**config.mk**
```make
export PLATFORM = asap7
export DESIGN_NAME = instr_loader
export DESIGN_NICKNAME = d
export VERILOG_FILES = /design/src/rtl/instr_loader.sv
export SDC_FILE = /design/constraint.sdc
export NUM_CORES = 1
export LEC_CHECK = 0
export ABC_AREA = 1
export BUFFER_PORTS_ARGS = -buffer_cell BUFx2_ASAP7_75t_R
export CAP_MARGIN = 10
export CORE_MARGIN = 1
export CORE_UTILIZATION = 23
export CORNER = WC
export DETAILED_ROUTE_END_ITERATION = 16
export GPL_TIMING_DRIVEN = 0
export SLEW_MARGIN = 20
export SYNTH_ARGS = -nofsm -noshare
export SYNTH_HDL_FRONTEND = slang
export SYNTH_SLANG_ARGS = --single-unit
```
**constraint.sdc**
```tcl
# times in ps, capacitances in fF
create_clock -name clk -period 495 [get_ports clk]
set_clock_uncertainty 20 [all_clocks]
set_input_delay 99 -clock clk [delete_from_list [all_inputs] [get_ports clk]]
set_output_delay 99 -clock clk [all_outputs]
set_load 2 [all_outputs]
```
**src/rtl/instr_loader.sv**
```systemverilog
`timescale 1ns/1ps
// -----------------------------------------------------------------------------
// instr_loader
//
// Program loader that writes instruction words into instruction memory. It
// receives a byte stream over a valid/ready handshake: a 16-bit word-count
// header (high byte first) followed by that many instruction words (high byte
// first). Each byte pair is assembled into one WORD_SIZE word and written to
// consecutive memory addresses starting at BASE_ADDR, one write per word.
// Completion is flagged on `done` so the core can be released from hold.
//
// Ports:
//   clk            system clock, rising edge
//   rst_n          asynchronous active-low reset
//   start          begin a load (honoured only in IDLE or DONE)
//   in_byte        stream byte
//   in_valid       in_byte is valid
//   in_ready       loader accepts a byte this cycle
//   mem_addr       registered write address
//   mem_data       registered write data
//   mem_we         write strobe, one cycle per word
//   busy           load in progress
//   done           last load completed; held until the next accepted start
//   words_written  words written in the current or last load
// -----------------------------------------------------------------------------
module instr_loader #(
    parameter int          WORD_SIZE = 16,
    parameter int          BYTE_SIZE = 8,
    parameter int unsigned BASE_ADDR = 0
) (
    input  logic                 clk,
    input  logic                 rst_n,
    input  logic                 start,
    input  logic [BYTE_SIZE-1:0] in_byte,
    input  logic                 in_valid,
    output logic                 in_ready,
    output logic [WORD_SIZE-1:0] mem_addr,
    output logic [WORD_SIZE-1:0] mem_data,
    output logic                 mem_we,
    output logic                 busy,
    output logic                 done,
    output logic [WORD_SIZE-1:0] words_written
);

    typedef enum logic [2:0] {
        S_IDLE,
        S_LEN_HI,
        S_LEN_LO,
        S_DATA_HI,
        S_DATA_LO,
        S_WRITE,
        S_DONE
    } state_t;

    localparam logic [WORD_SIZE-1:0] BASE = WORD_SIZE'(BASE_ADDR);
    localparam logic [WORD_SIZE-1:0] ONE  = WORD_SIZE'(1);

    state_t                 state_q,         state_d;
    logic [WORD_SIZE-1:0]   len_q,           len_d;
    logic [BYTE_SIZE-1:0]   word_hi_q,       word_hi_d;
    logic [WORD_SIZE-1:0]   addr_q,          addr_d;
    logic [WORD_SIZE-1:0]   mem_addr_q,      mem_addr_d;
    logic [WORD_SIZE-1:0]   mem_data_q,      mem_data_d;
    logic [WORD_SIZE-1:0]   words_written_q, words_written_d;

    logic                   accept;
    logic [WORD_SIZE-1:0]   len_full;
    logic [WORD_SIZE-1:0]   written_next;

    // Handshake-facing outputs are decoded from state only, so in_ready has
    // no combinational dependence on in_valid.
    assign in_ready      = (state_q == S_LEN_HI)  || (state_q == S_LEN_LO) ||
                           (state_q == S_DATA_HI) || (state_q == S_DATA_LO);
    assign mem_we        = (state_q == S_WRITE);
    assign busy          = (state_q != S_IDLE) && (state_q != S_DONE);
    assign done          = (state_q == S_DONE);
    assign mem_addr      = mem_addr_q;
    assign mem_data      = mem_data_q;
    assign words_written = words_written_q;

    assign accept        = in_valid && in_ready;
    // Length as it will read once the low header byte lands this cycle.
    assign len_full      = {len_q[WORD_SIZE-1:BYTE_SIZE], in_byte};
    assign written_next  = words_written_q + ONE;

    always_comb begin
        state_d         = state_q;
        len_d           = len_q;
        word_hi_d       = word_hi_q;
        addr_d          = addr_q;
        mem_addr_d      = mem_addr_q;
        mem_data_d      = mem_data_q;
        words_written_d = words_written_q;

        case (state_q)
            S_IDLE, S_DONE: begin
                if (start) begin
                    state_d         = S_LEN_HI;
                    words_written_d = '0;
                    addr_d          = BASE;
                end
            end
            S_LEN_HI: begin
                if (accept) begin
                    len_d   = {in_byte, len_q[BYTE_SIZE-1:0]};
                    state_d = S_LEN_LO;
                end
            end
            S_LEN_LO: begin
                if (accept) begin
                    len_d   = len_full;
                    state_d = (len_full == '0) ? S_DONE : S_DATA_HI;
                end
            end
            S_DATA_HI: begin
                if (accept) begin
                    word_hi_d = in_byte;
                    state_d   = S_DATA_LO;
                end
            end
            S_DATA_LO: begin
                // Stage the write registers now so they are stable for the
                // whole WRITE cycle.
                if (accept) begin
                    mem_data_d = {word_hi_q, in_byte};
                    mem_addr_d = addr_q;
                    state_d    = S_WRITE;
                end
            end
            S_WRITE: begin
                // Address wraps silently at 2^WORD_SIZE.
                addr_d          = addr_q + ONE;
                words_written_d = written_next;
                state_d         = (written_next == len_q) ? S_DONE : S_DATA_HI;
            end
            default: begin
                state_d = S_IDLE;
            end
        endcase
    end

    always_ff @(posedge clk or negedge rst_n) begin
        if (!rst_n) begin
            state_q         <= S_IDLE;
            len_q           <= '0;
            word_hi_q       <= '0;
            addr_q          <= '0;
            mem_addr_q      <= '0;
            mem_data_q      <= '0;
            words_written_q <= '0;
        end else begin
            state_q         <= state_d;
            len_q           <= len_d;
            word_hi_q       <= word_hi_d;
            addr_q          <= addr_d;
            mem_addr_q      <= mem_addr_d;
            mem_data_q      <= mem_data_d;
            words_written_q <= words_written_d;
        end
    end

endmodule

```
Yosys cells after proc, flatten, opt, wreduce, memory -nomap -nowiden
Index checks and enable logic that the tools add are counted.

word-level totals
  flip-flop bits (word level) = 91
  input port bits = 12
  output and inout bits = 52
  logic and storage cells = 55

operators by class
  $add $sub $neg = 2
  equality and inequality tests = 13
  multiplexer cells = 14
  bitwise gates (word level) = 2
  reduce and logical (&&, ||, !) cells = 16

operators by type and width
  kind                     count
  $pmux W16 S2             3
  $add A16 B1 Y16 const B  2
  $mux W16                 2
  $mux W3                  7
  $pmux W3 S6              1
  $eq A16 B16 Y1           1
  $logic_not A16 Y1        1
  $ne A2 B2 Y1 const B     5
  $eq A3 B3 Y1 const B     3
  $mux W8                  1
  $eq A3 B2 Y1 const B     2
  $reduce_and A2 Y1        3
  $reduce_and A3 Y1        2
  $reduce_and A5 Y1        1
  $eq A3 B1 Y1 const B     1
  $logic_not A3 Y1         1
  $logic_or A1 B1 Y1       3
  $ne A3 B3 Y1 const B     1
  $reduce_bool A3 Y1       1
  $logic_and A1 B1 Y1      2
  $not A1 Y1               2
  $reduce_bool A2 Y1       1
  $reduce_or A2 Y1         1

Longest topological paths before layout
Gate-level depths: netlist of the first run.

  depth in word-level cells = 7
  gate-level depth with buffers = 14
  depth with buffers taken out = 13

Worst setup path before layout of the first run
No wires, ideal clock.

  path kind = register to register
  start point = register addr_q[0]
  end point = register addr_q[11]
  setup time = 33.9 ps
  arrival = 464.3 ps
  data required time = 441.1 ps
  slack = -23.2 ps
  stages on the path, launching flop included = 11
  buffers on the path = 0
  clock period less this slack = 518.2 ps
  path through = DFFASRHQNx1 NOR2x1 NAND3x1 NOR3x1 NAND2x1 NOR2x1 NAND2x1 NOR2x1 AO21x1 NAND2x1 AND2x2

between the ends
  word-level cells in the longest chain between the ends = 2

ends and longest elaborated chain
  element                   line  RTL
  start: declaration        61    logic [WORD_SIZE-1:0] addr_q, addr_d;
  start signal: assignment  155   addr_q <= addr_d;
  $add A16 B1 Y16           132   addr_d = addr_q + ONE;
  $pmux W16 S2              95    case (state_q)

No other way between the ends.
A chain may end at the register's enable or synchronous reset.

Worst setup path after layout of the first run
  start point = register words_written_q[1] (netlist: words_written[1])
  end point = register state_q[0]

between the ends
  word-level cells in the longest chain between the ends = 4

ends and longest elaborated chain
  element                   line  RTL
  start: declaration        64    logic [WORD_SIZE-1:0] words_written_q, words_written_d;
  start signal: assignment  158   words_written_q <= words_written_d;
  $add A16 B1 Y16           84    assign written_next = words_written_q + ONE;
  $eq A16 B16 Y1            134   state_d = (written_next == len_q) ? S_DONE : S_DATA_HI;
  $mux W3                   134
  $pmux W3 S6               95
  end signal: assignment    152   state_q <= state_d;
  end: declaration          58    state_t state_q, state_d;

No other way between the ends.

==> flow_summary.json, run 1 <==
{
  "cts_buffers": 9,
  "initial_utilization": 0.234,
  "fin_crit_sh": 1.01,
  "grt_pass1_wl_um": 2590,
  "gr-total-overflow": 0,
  "wire_per_inst_um": 1.82,
  "hold_viol": 0,
  "relSlewSlack": 0.583,
  "cp-end-kind": "flip-flop",
  "worstSetupPathType": "flip-flop to flip-flop",
  "slew_violations": 0,
  "fp.coreArea_um2": 321,
  "io_buffer_count": 62,
  "busiest_layer": "M2",
  "seq_area_frac_synth": 0.458,
  "synth_cells": 558,
  "postRouteAntennaNets": 0,
  "fin_ws_ps": -6.92,
  "p_leak_nw": 979,
  "power_mw": 0.663,
  "dr_total_vias": 5391,
  "grt_max_degree": 37,
  "fmax_mhz": 1990,
  "rows": 66,
  "drt_iter0_drc": 128,
  "wl_um": 1660,
  "failed_checks": "negative setup slack",
  "irDropWorstVdd_uv": 1780,
  "dr.pass1.iters": 3,
  "vias_per_cell": 5.90,
  "ctsLongestPathBuffers": 2,
  "outcome": "finished with violations",
  "grt_pass1_vias": 4900,
  "placed_area_um2": 88.4,
  "p_per_area_mw_per_mm2": 6950,
  "clkSinkCount": 91,
  "grtUsagem2": 0.119,
  "setup.worst_path.start_class": "flip-flop",
  "htreeDepth": 3,
  "ff_latch_area_um2": 34.5,
  "m4_usage": 0.0194,
  "ys_ff_latch": 91,
  "grt_use_m3": 0.100,
  "dp_cells": 844,
  "fillers": 1507,
  "cts_tree": "built",
  "hpwlAfterDp_um": 1240,
  "synth_top_area_cell": "DFFASRHQNx1",
  "yosys_warnings": 1,
  "avgSynthCellArea_um2": 0.135,
  "period_needed_ps": 502,
  "num_io_pins": 64,
  "netlist_top_cells_area": "DFFASRHQNx1 46%, NOR2x1 9.4%, AO21x1 6.5%, INVx1 6.0%, NAND2x1 5.1%",
  "min_path_type": "input port to asynchronous set/reset pin",
  "multi_input_area_um2": 33.9,
  "synth.distinct_cells": 29,
  "cap_violations": 0,
  "worst_ep_required_time_ps": 544,
  "cp_max_fo": 5,
  "gp_congestion": 0.525,
  "rrSetupSlack_ps": -7,
  "dp_slack_ps": -67.0,
  "worst_pin_slew_ps": 134,
  "synth_top_area_frac": 0.458,
  "rsz0062_at_grt": "yes",
  "stdcell_count": 914,
  "post-route-util": 0.297,
  "layout.nets": 789,
  "area_delta_synth_final_pct": 26.5,
  "grt_use_total": 0.0510,
  "finalInstanceArea_um2": 95.3,
  "drcViolationCount": 0,
  "fin_tns_setup_ps": -6.92,
  "holdWs_ps": 10.7,
  "worstPathArrival_ps": 551,
  "root_buffer": "BUFx4",
  "synthesis.area_um2": 75.4,
  "die-area_um2": 404,
  "clock_latency_ps": 97,
  "die_h_um": 20.1,
  "clk_pin_slew_ps": 40,
  "drive_gt1_frac": 0.294,
  "die_w_um": 20.1,
  "finalSetupViolCount": 1,
  "antennaDiodeCount": 0
}
## routing by layer
metal	wire, um	share of wire	up-vias
M4	155	0.093	37
M6	0	0	0
M1	-	-	2092
M3	807	0.49	257
M2	666	0.40	3005
M7	0	0	-
M5	32	0.019	0
## path summary, 6_finish.rpt
path	startpoint	to	cells after the start
setup reg to reg	words_written[1]	state_q[0]	12
setup / recovery	words_written[1]	state_q[0]	12
max in group asynchronous	rst_n	mem_data[2]	3
hold reg to reg	addr_q[15]	addr_q[15]	1
hold / removal	rst_n	mem_addr[3]	2
min in group clk	in_byte[1]	len_q[9]	2
## synth_stat cells
cell,n
INVx1,104
DFFASRHQNx1,91
NOR2x1,81
AO21x1,56
NAND2x1,44
BUFx2,35
AO32x1,18
AOI21x1,17
OAI21x1,16
OA21x2,13
NAND3x1,12
AND3x1,11
AND2x2,9
XOR2x2,8
AND4x1,7
NOR3x1,7
AO22x1,5
NAND2x2,5
INVx2,4
NOR2x2,4
OAI22x1,3
AO21x2,1
BUFx3,1
BUFx6f,1
NAND3x2,1
NOR3x2,1
OR3x1,1
TIEHIx1,1
XOR2x1,1
## state kept, by name, indices dropped and copies added (netlist names)
name / count
word_hi_q: 8
len_q: 16
mem_addr: 16
state_q: 3
addr_q: 16
words_written: 16
mem_data: 16
## worst max-delay path, stage by stage (launching register included)
cell and delay [ps]:
DFFASRHQNx1 120, NOR2x2 42, NAND2x2 37, NOR2x2 35, NAND2x2 26, NOR2x1 28, NOR2x2 23, XOR2x1 44
NAND2x2 29, INVx2 14, NAND2x1 19, OAI21x1 17, AOI21x1 18
## cell type report
class	instances	share of cell area
tie	91	0.0417
multi-input combinational	321	0.356
clock inverter	3	0.00260
sequential	91	0.362
tap	132	0.0404
buffer	37	0.0309
inverter	108	0.0511
timing repair buffer	118	0.100
clock buffer	13	0.0151
## placed cells by master, fill, tap and decap left out, types with 8 or more instances in the layout
cell / netlist / layout
OA21x2: 13 / 13
TIEHIx1: 1 / 91
INVx1: 104 / 99
AOI21x1: 17 / 17
XOR2x2: 8 / 8
AND2x2: 9 / 9
BUFx4: 0 / 9
BUFx2: 35 / 135
AO32x1: 18 / 18
NOR2x1: 81 / 78
NAND2x1: 44 / 42
NAND3x1: 12 / 11
DFFASRHQNx1: 91 / 91
BUFx3: 1 / 12
OAI21x1: 16 / 16
INVx2: 4 / 8
AO21x1: 56 / 56
AND3x1: 11 / 10
## kinds of logic (layout without fill, tap and decap cells)
family	Yosys count	in the layout	share of synthesized area
XOR/XNOR	9	9	0.0193
other	1	91	0.000580
buffers and inverters	145	279	0.100
flip-flops	91	91	0.458
AND/OR/NAND/NOR	183	183	0.245
AO/OA/AOI/OAI	129	129	0.177
## repair_timing
item	4_1_cts	5_1_grt
resized for setup	18	11
pin swaps	21	16
hold endpoints to repair	29	0
endpoints found under the setup margin	29	22
setup buffers	43	10
hold buffers	1	0
## where the power goes
group	internal [mW]	total [mW]	switching, mW	leakage [nW]
registers	0.202	0.233	0.0311	191
clock network	0.0429	0.101	0.0577	28.2
logic	0.149	0.329	0.179	759
total	0.394	0.663	0.268	979
Power figures use the tool's default switching activity.
==> inputs of run 2 (changes only) <==
--- a/config.mk
+++ b/config.mk
@@ -11,8 +11,11 @@
 export CORE_MARGIN = 1
 export CORE_UTILIZATION = 23
 export CORNER = WC
+export CTS_BUF_LIST = BUFx4_ASAP7_75t_R BUFx8_ASAP7_75t_R
 export DETAILED_ROUTE_END_ITERATION = 16
 export GPL_TIMING_DRIVEN = 0
+export RECOVER_POWER = 100
+export REMOVE_ABC_BUFFERS = 1
 export SLEW_MARGIN = 20
 export SYNTH_ARGS = -nofsm -noshare
 export SYNTH_HDL_FRONTEND = slang
==> run 2 against run 1 <==
Compared with the run above: total power shrank 2.0%; core utilization shrank 0.63 points; combinational power shrank 2%; sequential share of layout area grew 0.79 points; sequential power is essentially flat; design area shrank 2.1%; the run still ends with negative setup slack unresolved; critical endpoint is now state_q[2]; critical path depth is the same; maximum frequency grew 0.98%.
==> flow_summary.json, run 2 (synthesis results as in run 1) <==
{
  "drcViolationCount": 0,
  "worstSetupPathType": "flip-flop to flip-flop",
  "reg2reg_to": "state_q[2]",
  "rows": 66,
  "final_common_cell": "BUFx2",
  "fin_ws_ps": -2.07,
  "rrSetupSlack_ps": -2,
  "initial_utilization": 0.234,
  "dr.pass1.iters": 3,
  "io_buffer_count": 63,
  "finalInstanceArea_um2": 93.3,
  "period_needed_ps": 497,
  "worst_pin_slew_ps": 263,
  "crit_chain": "NOR2x2 > BUFx6f > NAND3x2 > BUFx4f > OAI21x1 > NAND3x1 > NAND2x1 > AOI21x1 > NAND2x2 > NOR2x1 > NAND3x1 > AOI21x1",
  "p_per_area_mw_per_mm2": 6960,
  "postRouteAntennaNets": 0,
  "wl_um": 1620,
  "fin_tns_setup_ps": -4.28,
  "worstPathArrival_ps": 546,
  "cp_max_fo": 5,
  "critPathMaxStageDelay_ps": 117,
  "hpwlAfterDp_um": 1150,
  "grt_pass1_wl_um": 2520,
  "slew_violations": 0,
  "clkSinkCount": 91,
  "holdWs_ps": 9.42,
  "cp-startpoint": "words_written[3]",
  "crit_end": "state_q[2]",
  "gp_congestion": 0.512,
  "rr_worst_depth": 12,
  "drt_iter0_drc": 89,
  "clk_pin_slew_ps": 47,
  "vias_per_cell": 5.93,
  "antennaDiodeCount": 0,
  "r2r_start": "words_written[3]",
  "post-route-util": 0.290,
  "clock_latency_ps": 99,
  "min_path_type": "input port to flip-flop",
  "fp.coreArea_um2": 321,
  "die_w_um": 20.1,
  "p_leak_nw": 933,
  "relSlewSlack": 0.177,
  "cap_violations": 0,
  "dp_cells": 821,
  "placed_area_um2": 87.3,
  "wire_per_inst_um": 1.82,
  "grt_use_total": 0.0496,
  "fmax_mhz": 2010,
  "cts_buffers": 9,
  "fillers": 1503,
  "irDropWorstVdd_uv": 1960,
  "gr-total-overflow": 0,
  "htreeDepth": 3,
  "hold_viol": 0,
  "grt_max_degree": 38,
  "finalSetupViolCount": 3,
  "whs_path_depth": 2,
  "stdcell_count": 888,
  "fin_crit_sh": 1.00,
  "root_buffer": "BUFx4",
  "grt_pass1_vias": 4934,
  "drive_gt1_frac": 0.276,
  "num_io_pins": 64,
  "cp-end-kind": "flip-flop",
  "dr_total_vias": 5265,
  "crit_slowest_cell": "DFFASRHQNx1",
  "outcome": "finished with violations",
  "final_cell_mix": "104 x BUFx2, 97 x INVx1, 91 x DFFASRHQNx1, 91 x TIEHIx1, 76 x NOR2x1",
  "ctsLongestPathBuffers": 2,
  "worst_ep_required_time_ps": 544,
  "area_delta_synth_final_pct": 23.8,
  "die-area_um2": 404,
  "layout.nets": 764,
  "setup.worst_path.start_class": "flip-flop",
  "failed_checks": "negative setup slack",
  "cts_tree": "built",
  "die_h_um": 20.1,
  "rsz0062_at_grt": "yes"
}
run 2: cell count changes in the layout (fill, tap and decap cells not counted), sizes merged:
cell  before  now
AND2       9   10
INV      111  114
BUF      168  138
run 2: critical path: cells and delay by family (launching register included):
family	cells	cell delay [ps]
DFF	1	117
buffers and inverters	2	76
and+or+nand+nor	7	184
AOI/OAI and AO/OA	3	70
run 2: how the worst min path moves through the flow:
stage,from,to,slack (ps)
global route,in_byte[3],len_q[11],2
CTS,in_byte[3],len_q[11],6
floorplan,rst_n,addr_q[0],51
global placement,addr_q[15],addr_q[15],74
finish,in_byte[4],len_q[12],9
detailed placement,addr_q[15],addr_q[15],75
run 2: layout make-up:
cell class | instances | area [um2] | share of cell area
clock inverter | 6 | 0.510 | 0.00547
sequential | 91 | 34.5 | 0.370
timing repair buffer | 129 | 10.5 | 0.113
multi-input combinational | 322 | 34.1 | 0.366
clock buffer | 9 | 0.919 | 0.00984
tie | 91 | 3.98 | 0.0427
tap | 132 | 3.85 | 0.0413
inverter | 108 | 4.88 | 0.0523
run 2: timing repair:
item                                    CTS  global route
hold buffers                              3             0
setup buffers                            44             5
endpoints found under the setup margin   51            12
pin swaps                                19            14
endpoints found under the hold margin    20             0
gates cloned                              0             1
gates resized for setup                  20            20
run 2: through the flow:
step / total power, mW / setup slack, ps
floorplan: 0.457 / -178
global placement: 0.521 / -301
detailed placement: 0.531 / -145
CTS: 0.646 / -4.60
global route: 0.680 / -23.1
finish: 0.650 / -2.07
run 2: layer usage:
layer / vias to the layer above / global-route usage / routed length (um)
M1: 2043 / - / -
M2: 2987 / 0.114 / 670
M3: 204 / 0.0988 / 791
M4: 31 / 0.0198 / 124
M5: 0 / 0.00970 / 28
M6: 0 / 0 / 0
M7: - / 0 / 0
run 2: power breakdown:
group	internal (mW)	total [mW]	switching, mW
Combinational	0.147	0.324	0.176
Clock	0.0305	0.0922	0.0616
Sequential	0.202	0.234	0.0315
==> inputs of run 3 (changes only) <==
--- a/config.mk
+++ b/config.mk
@@ -9,13 +9,15 @@
 export BUFFER_PORTS_ARGS = -buffer_cell BUFx2_ASAP7_75t_R
 export CAP_MARGIN = 10
 export CORE_MARGIN = 1
-export CORE_UTILIZATION = 23
+export CORE_UTILIZATION = 55
 export CORNER = WC
 export CTS_BUF_LIST = BUFx4_ASAP7_75t_R BUFx8_ASAP7_75t_R
 export DETAILED_ROUTE_END_ITERATION = 16
 export GPL_TIMING_DRIVEN = 0
+export PLACE_DENSITY = 0.8
 export RECOVER_POWER = 100
 export REMOVE_ABC_BUFFERS = 1
+export SKIP_LAST_GASP = 1
 export SLEW_MARGIN = 20
 export SYNTH_ARGS = -nofsm -noshare
 export SYNTH_HDL_FRONTEND = slang
==> run 3 against run 2 <==
Compared with the run above: the run still ends with negative setup slack unresolved; wire length down 9.2%; first-iteration DRC count is 60% higher; total power rose by 4.2%; non-clock buffer count is 12 higher; sequential power about the same; core utilization is 40 points higher; maximum frequency decreased by 4.3%; largest cell class unchanged.
==> flow_summary.json, run 3 (synthesis results as in run 1) <==
{
  "outcome": "finished with violations",
  "failed_checks": "negative setup slack",
  "clock_latency_ps": 94,
  "dr.pass1.iters": 3,
  "cap_violations": 0,
  "final_cell_mix": "120 x BUFx2, 98 x INVx1, 91 x DFFASRHQNx1, 91 x TIEHIx1, 79 x NOR2x1",
  "stdcell_count": 854,
  "fin_ws_ps": -24.5,
  "worst_pin_slew_ps": 276,
  "p_switching_mw": 0.263,
  "layout.nets": 776,
  "drt_iter0_drc": 142,
  "power_frac_comb": 0.503,
  "irDropWorstVdd_uv": 3270,
  "ff_latch_area_um2": 34.5,
  "slew_violations": 0,
  "dp_cells": 775,
  "p_int_mw": 0.413,
  "fp.coreArea_um2": 135,
  "root_buffer": "BUFx4",
  "p_leak_nw": 944,
  "rows": 43,
  "cts_tree": "built",
  "power_frac_seq": 0.345,
  "final_common_cell": "BUFx2",
  "grt_use_total": 0.0945,
  "vias_per_cell": 6.33,
  "cp_max_fo": 3,
  "worst_ep_required_time_ps": 376,
  "rr_worst_depth": 13,
  "grt_max_degree": 41,
  "fin_crit_sh": 1.05,
  "die_h_um": 13.7,
  "grt_pass1_vias": 4940,
  "clk_pin_slew_ps": 38,
  "antennaDiodeCount": 0,
  "dr_total_vias": 5405,
  "fillers": 680,
  "setup.worst_path.start_class": "flip-flop",
  "min_path_type": "input port to flip-flop",
  "finalSetupViolCount": 19,
  "gr-total-overflow": 0,
  "gp_congestion": 0.553,
  "dp_slack_ps": -192,
  "wl_um": 1470,
  "p_sw_frac": 0.389,
  "fmax_mhz": 1920,
  "io_buffer_count": 63,
  "cts_buffers": 9,
  "worstSetupPathType": "flip-flop to output port",
  "die-area_um2": 188,
  "htreeDepth": 3,
  "cp-end-kind": "output port",
  "clkPwrFrac": 0.152,
  "postRouteAntennaNets": 0,
  "worstPathArrival_ps": 401,
  "period_needed_ps": 520,
  "hold_viol": 0,
  "whs_path_depth": 2,
  "drcViolationCount": 0,
  "relSlewSlack": 0.139,
  "power_mw": 0.677,
  "ctsLongestPathBuffers": 2,
  "drive_gt1_frac": 0.281,
  "clkSinkCount": 91,
  "hpwlAfterDp_um": 1000,
  "die_w_um": 13.7,
  "multi_input_area_um2": 33.9,
  "grt_pass1_wl_um": 2330,
  "initial_utilization": 0.557,
  "area_delta_synth_final_pct": 23.2,
  "num_io_pins": 64,
  "wire_per_inst_um": 1.72,
  "p_per_area_mw_per_mm2": 7290,
  "rrSetupSlack_ps": -20,
  "rsz0062_at_grt": "yes"
}
run 3: timing repair:
action | 4_1_cts | 5_1_grt
endpoints found under the hold margin | 14 | 11
gates resized for setup | 23 | 19
cloned | 1 | 0
setup endpoints to repair | 55 | 17
hold buffers | 1 | 1
pin swaps | 19 | 21
setup buffers | 46 | 21
run 3: critical path, cell delays in order (launching register included):
cell and delay (ps):
DFFASRHQNx1 100, BUFx2 41, INVx2 12, BUFx2 31, AO21x1 37, OA21x2 42
INVx2 15, BUFx6f 27
run 3: through the flow:
stage	TNS (ps)	instance area (um2)	hold slack (ps)	utilization
6_report	-237	92.9	14.7	0.686
5_1_grt	-583	92.9	9.67	0.686
4_1_cts	-93.6	91.8	1.03	0.678
3_5_place_dp	-5299	85.8	75.7	0.634
3_3_place_gp	-14409	83.6	73.0	0.617
2_1_floorplan	-8318	76.5	50.8	-
run 3: power groups by stage:
stage | sequential (mW) | combinational (mW) | clock [mW]
detailed placement | 0.246 | 0.280 | 0
global placement | 0.245 | 0.268 | 0
finish | 0.233 | 0.341 | 0.103
global route | 0.236 | 0.358 | 0.109
CTS | 0.233 | 0.329 | 0.104
floorplan | 0.240 | 0.217 | 0
run 3: final timing paths:
check,start,endpoint
worst max-delay path,state_q[2],busy
worst min-delay path,in_byte[6],len_q[14]
worst max register to register,words_written[2],state_q[0]
worst min register to register,addr_q[14],addr_q[14]
max in group asynchronous,rst_n,len_q[9]
min in group asynchronous,rst_n,mem_addr[14]
run 3: metal layers:
| layer | vias to the layer above | wire [um] | part of all wire | global-route usage |
|---|---|---|---|---|
| M7 | - | 0 | 0 | 0 |
| M6 | 0 | 0 | 0 | 0 |
| M5 | 0 | 43 | 0.029 | 0.0295 |
| M4 | 48 | 136 | 0.093 | 0.0225 |
| M3 | 328 | 770 | 0.52 | 0.204 |
| M2 | 2962 | 516 | 0.35 | 0.205 |
| M1 | 2067 | - | - | - |
run 3: area by class of cell:
cell class	instances	share of cell area
Clock buffer	14	0.0185
Clock inverter	1	0.000785
Inverter	108	0.0526
Multi-Input combinational cell	322	0.365
Sequential cell	91	0.371
Tap cell	86	0.0270
Tie cell	91	0.0429
Timing Repair Buffer	141	0.122
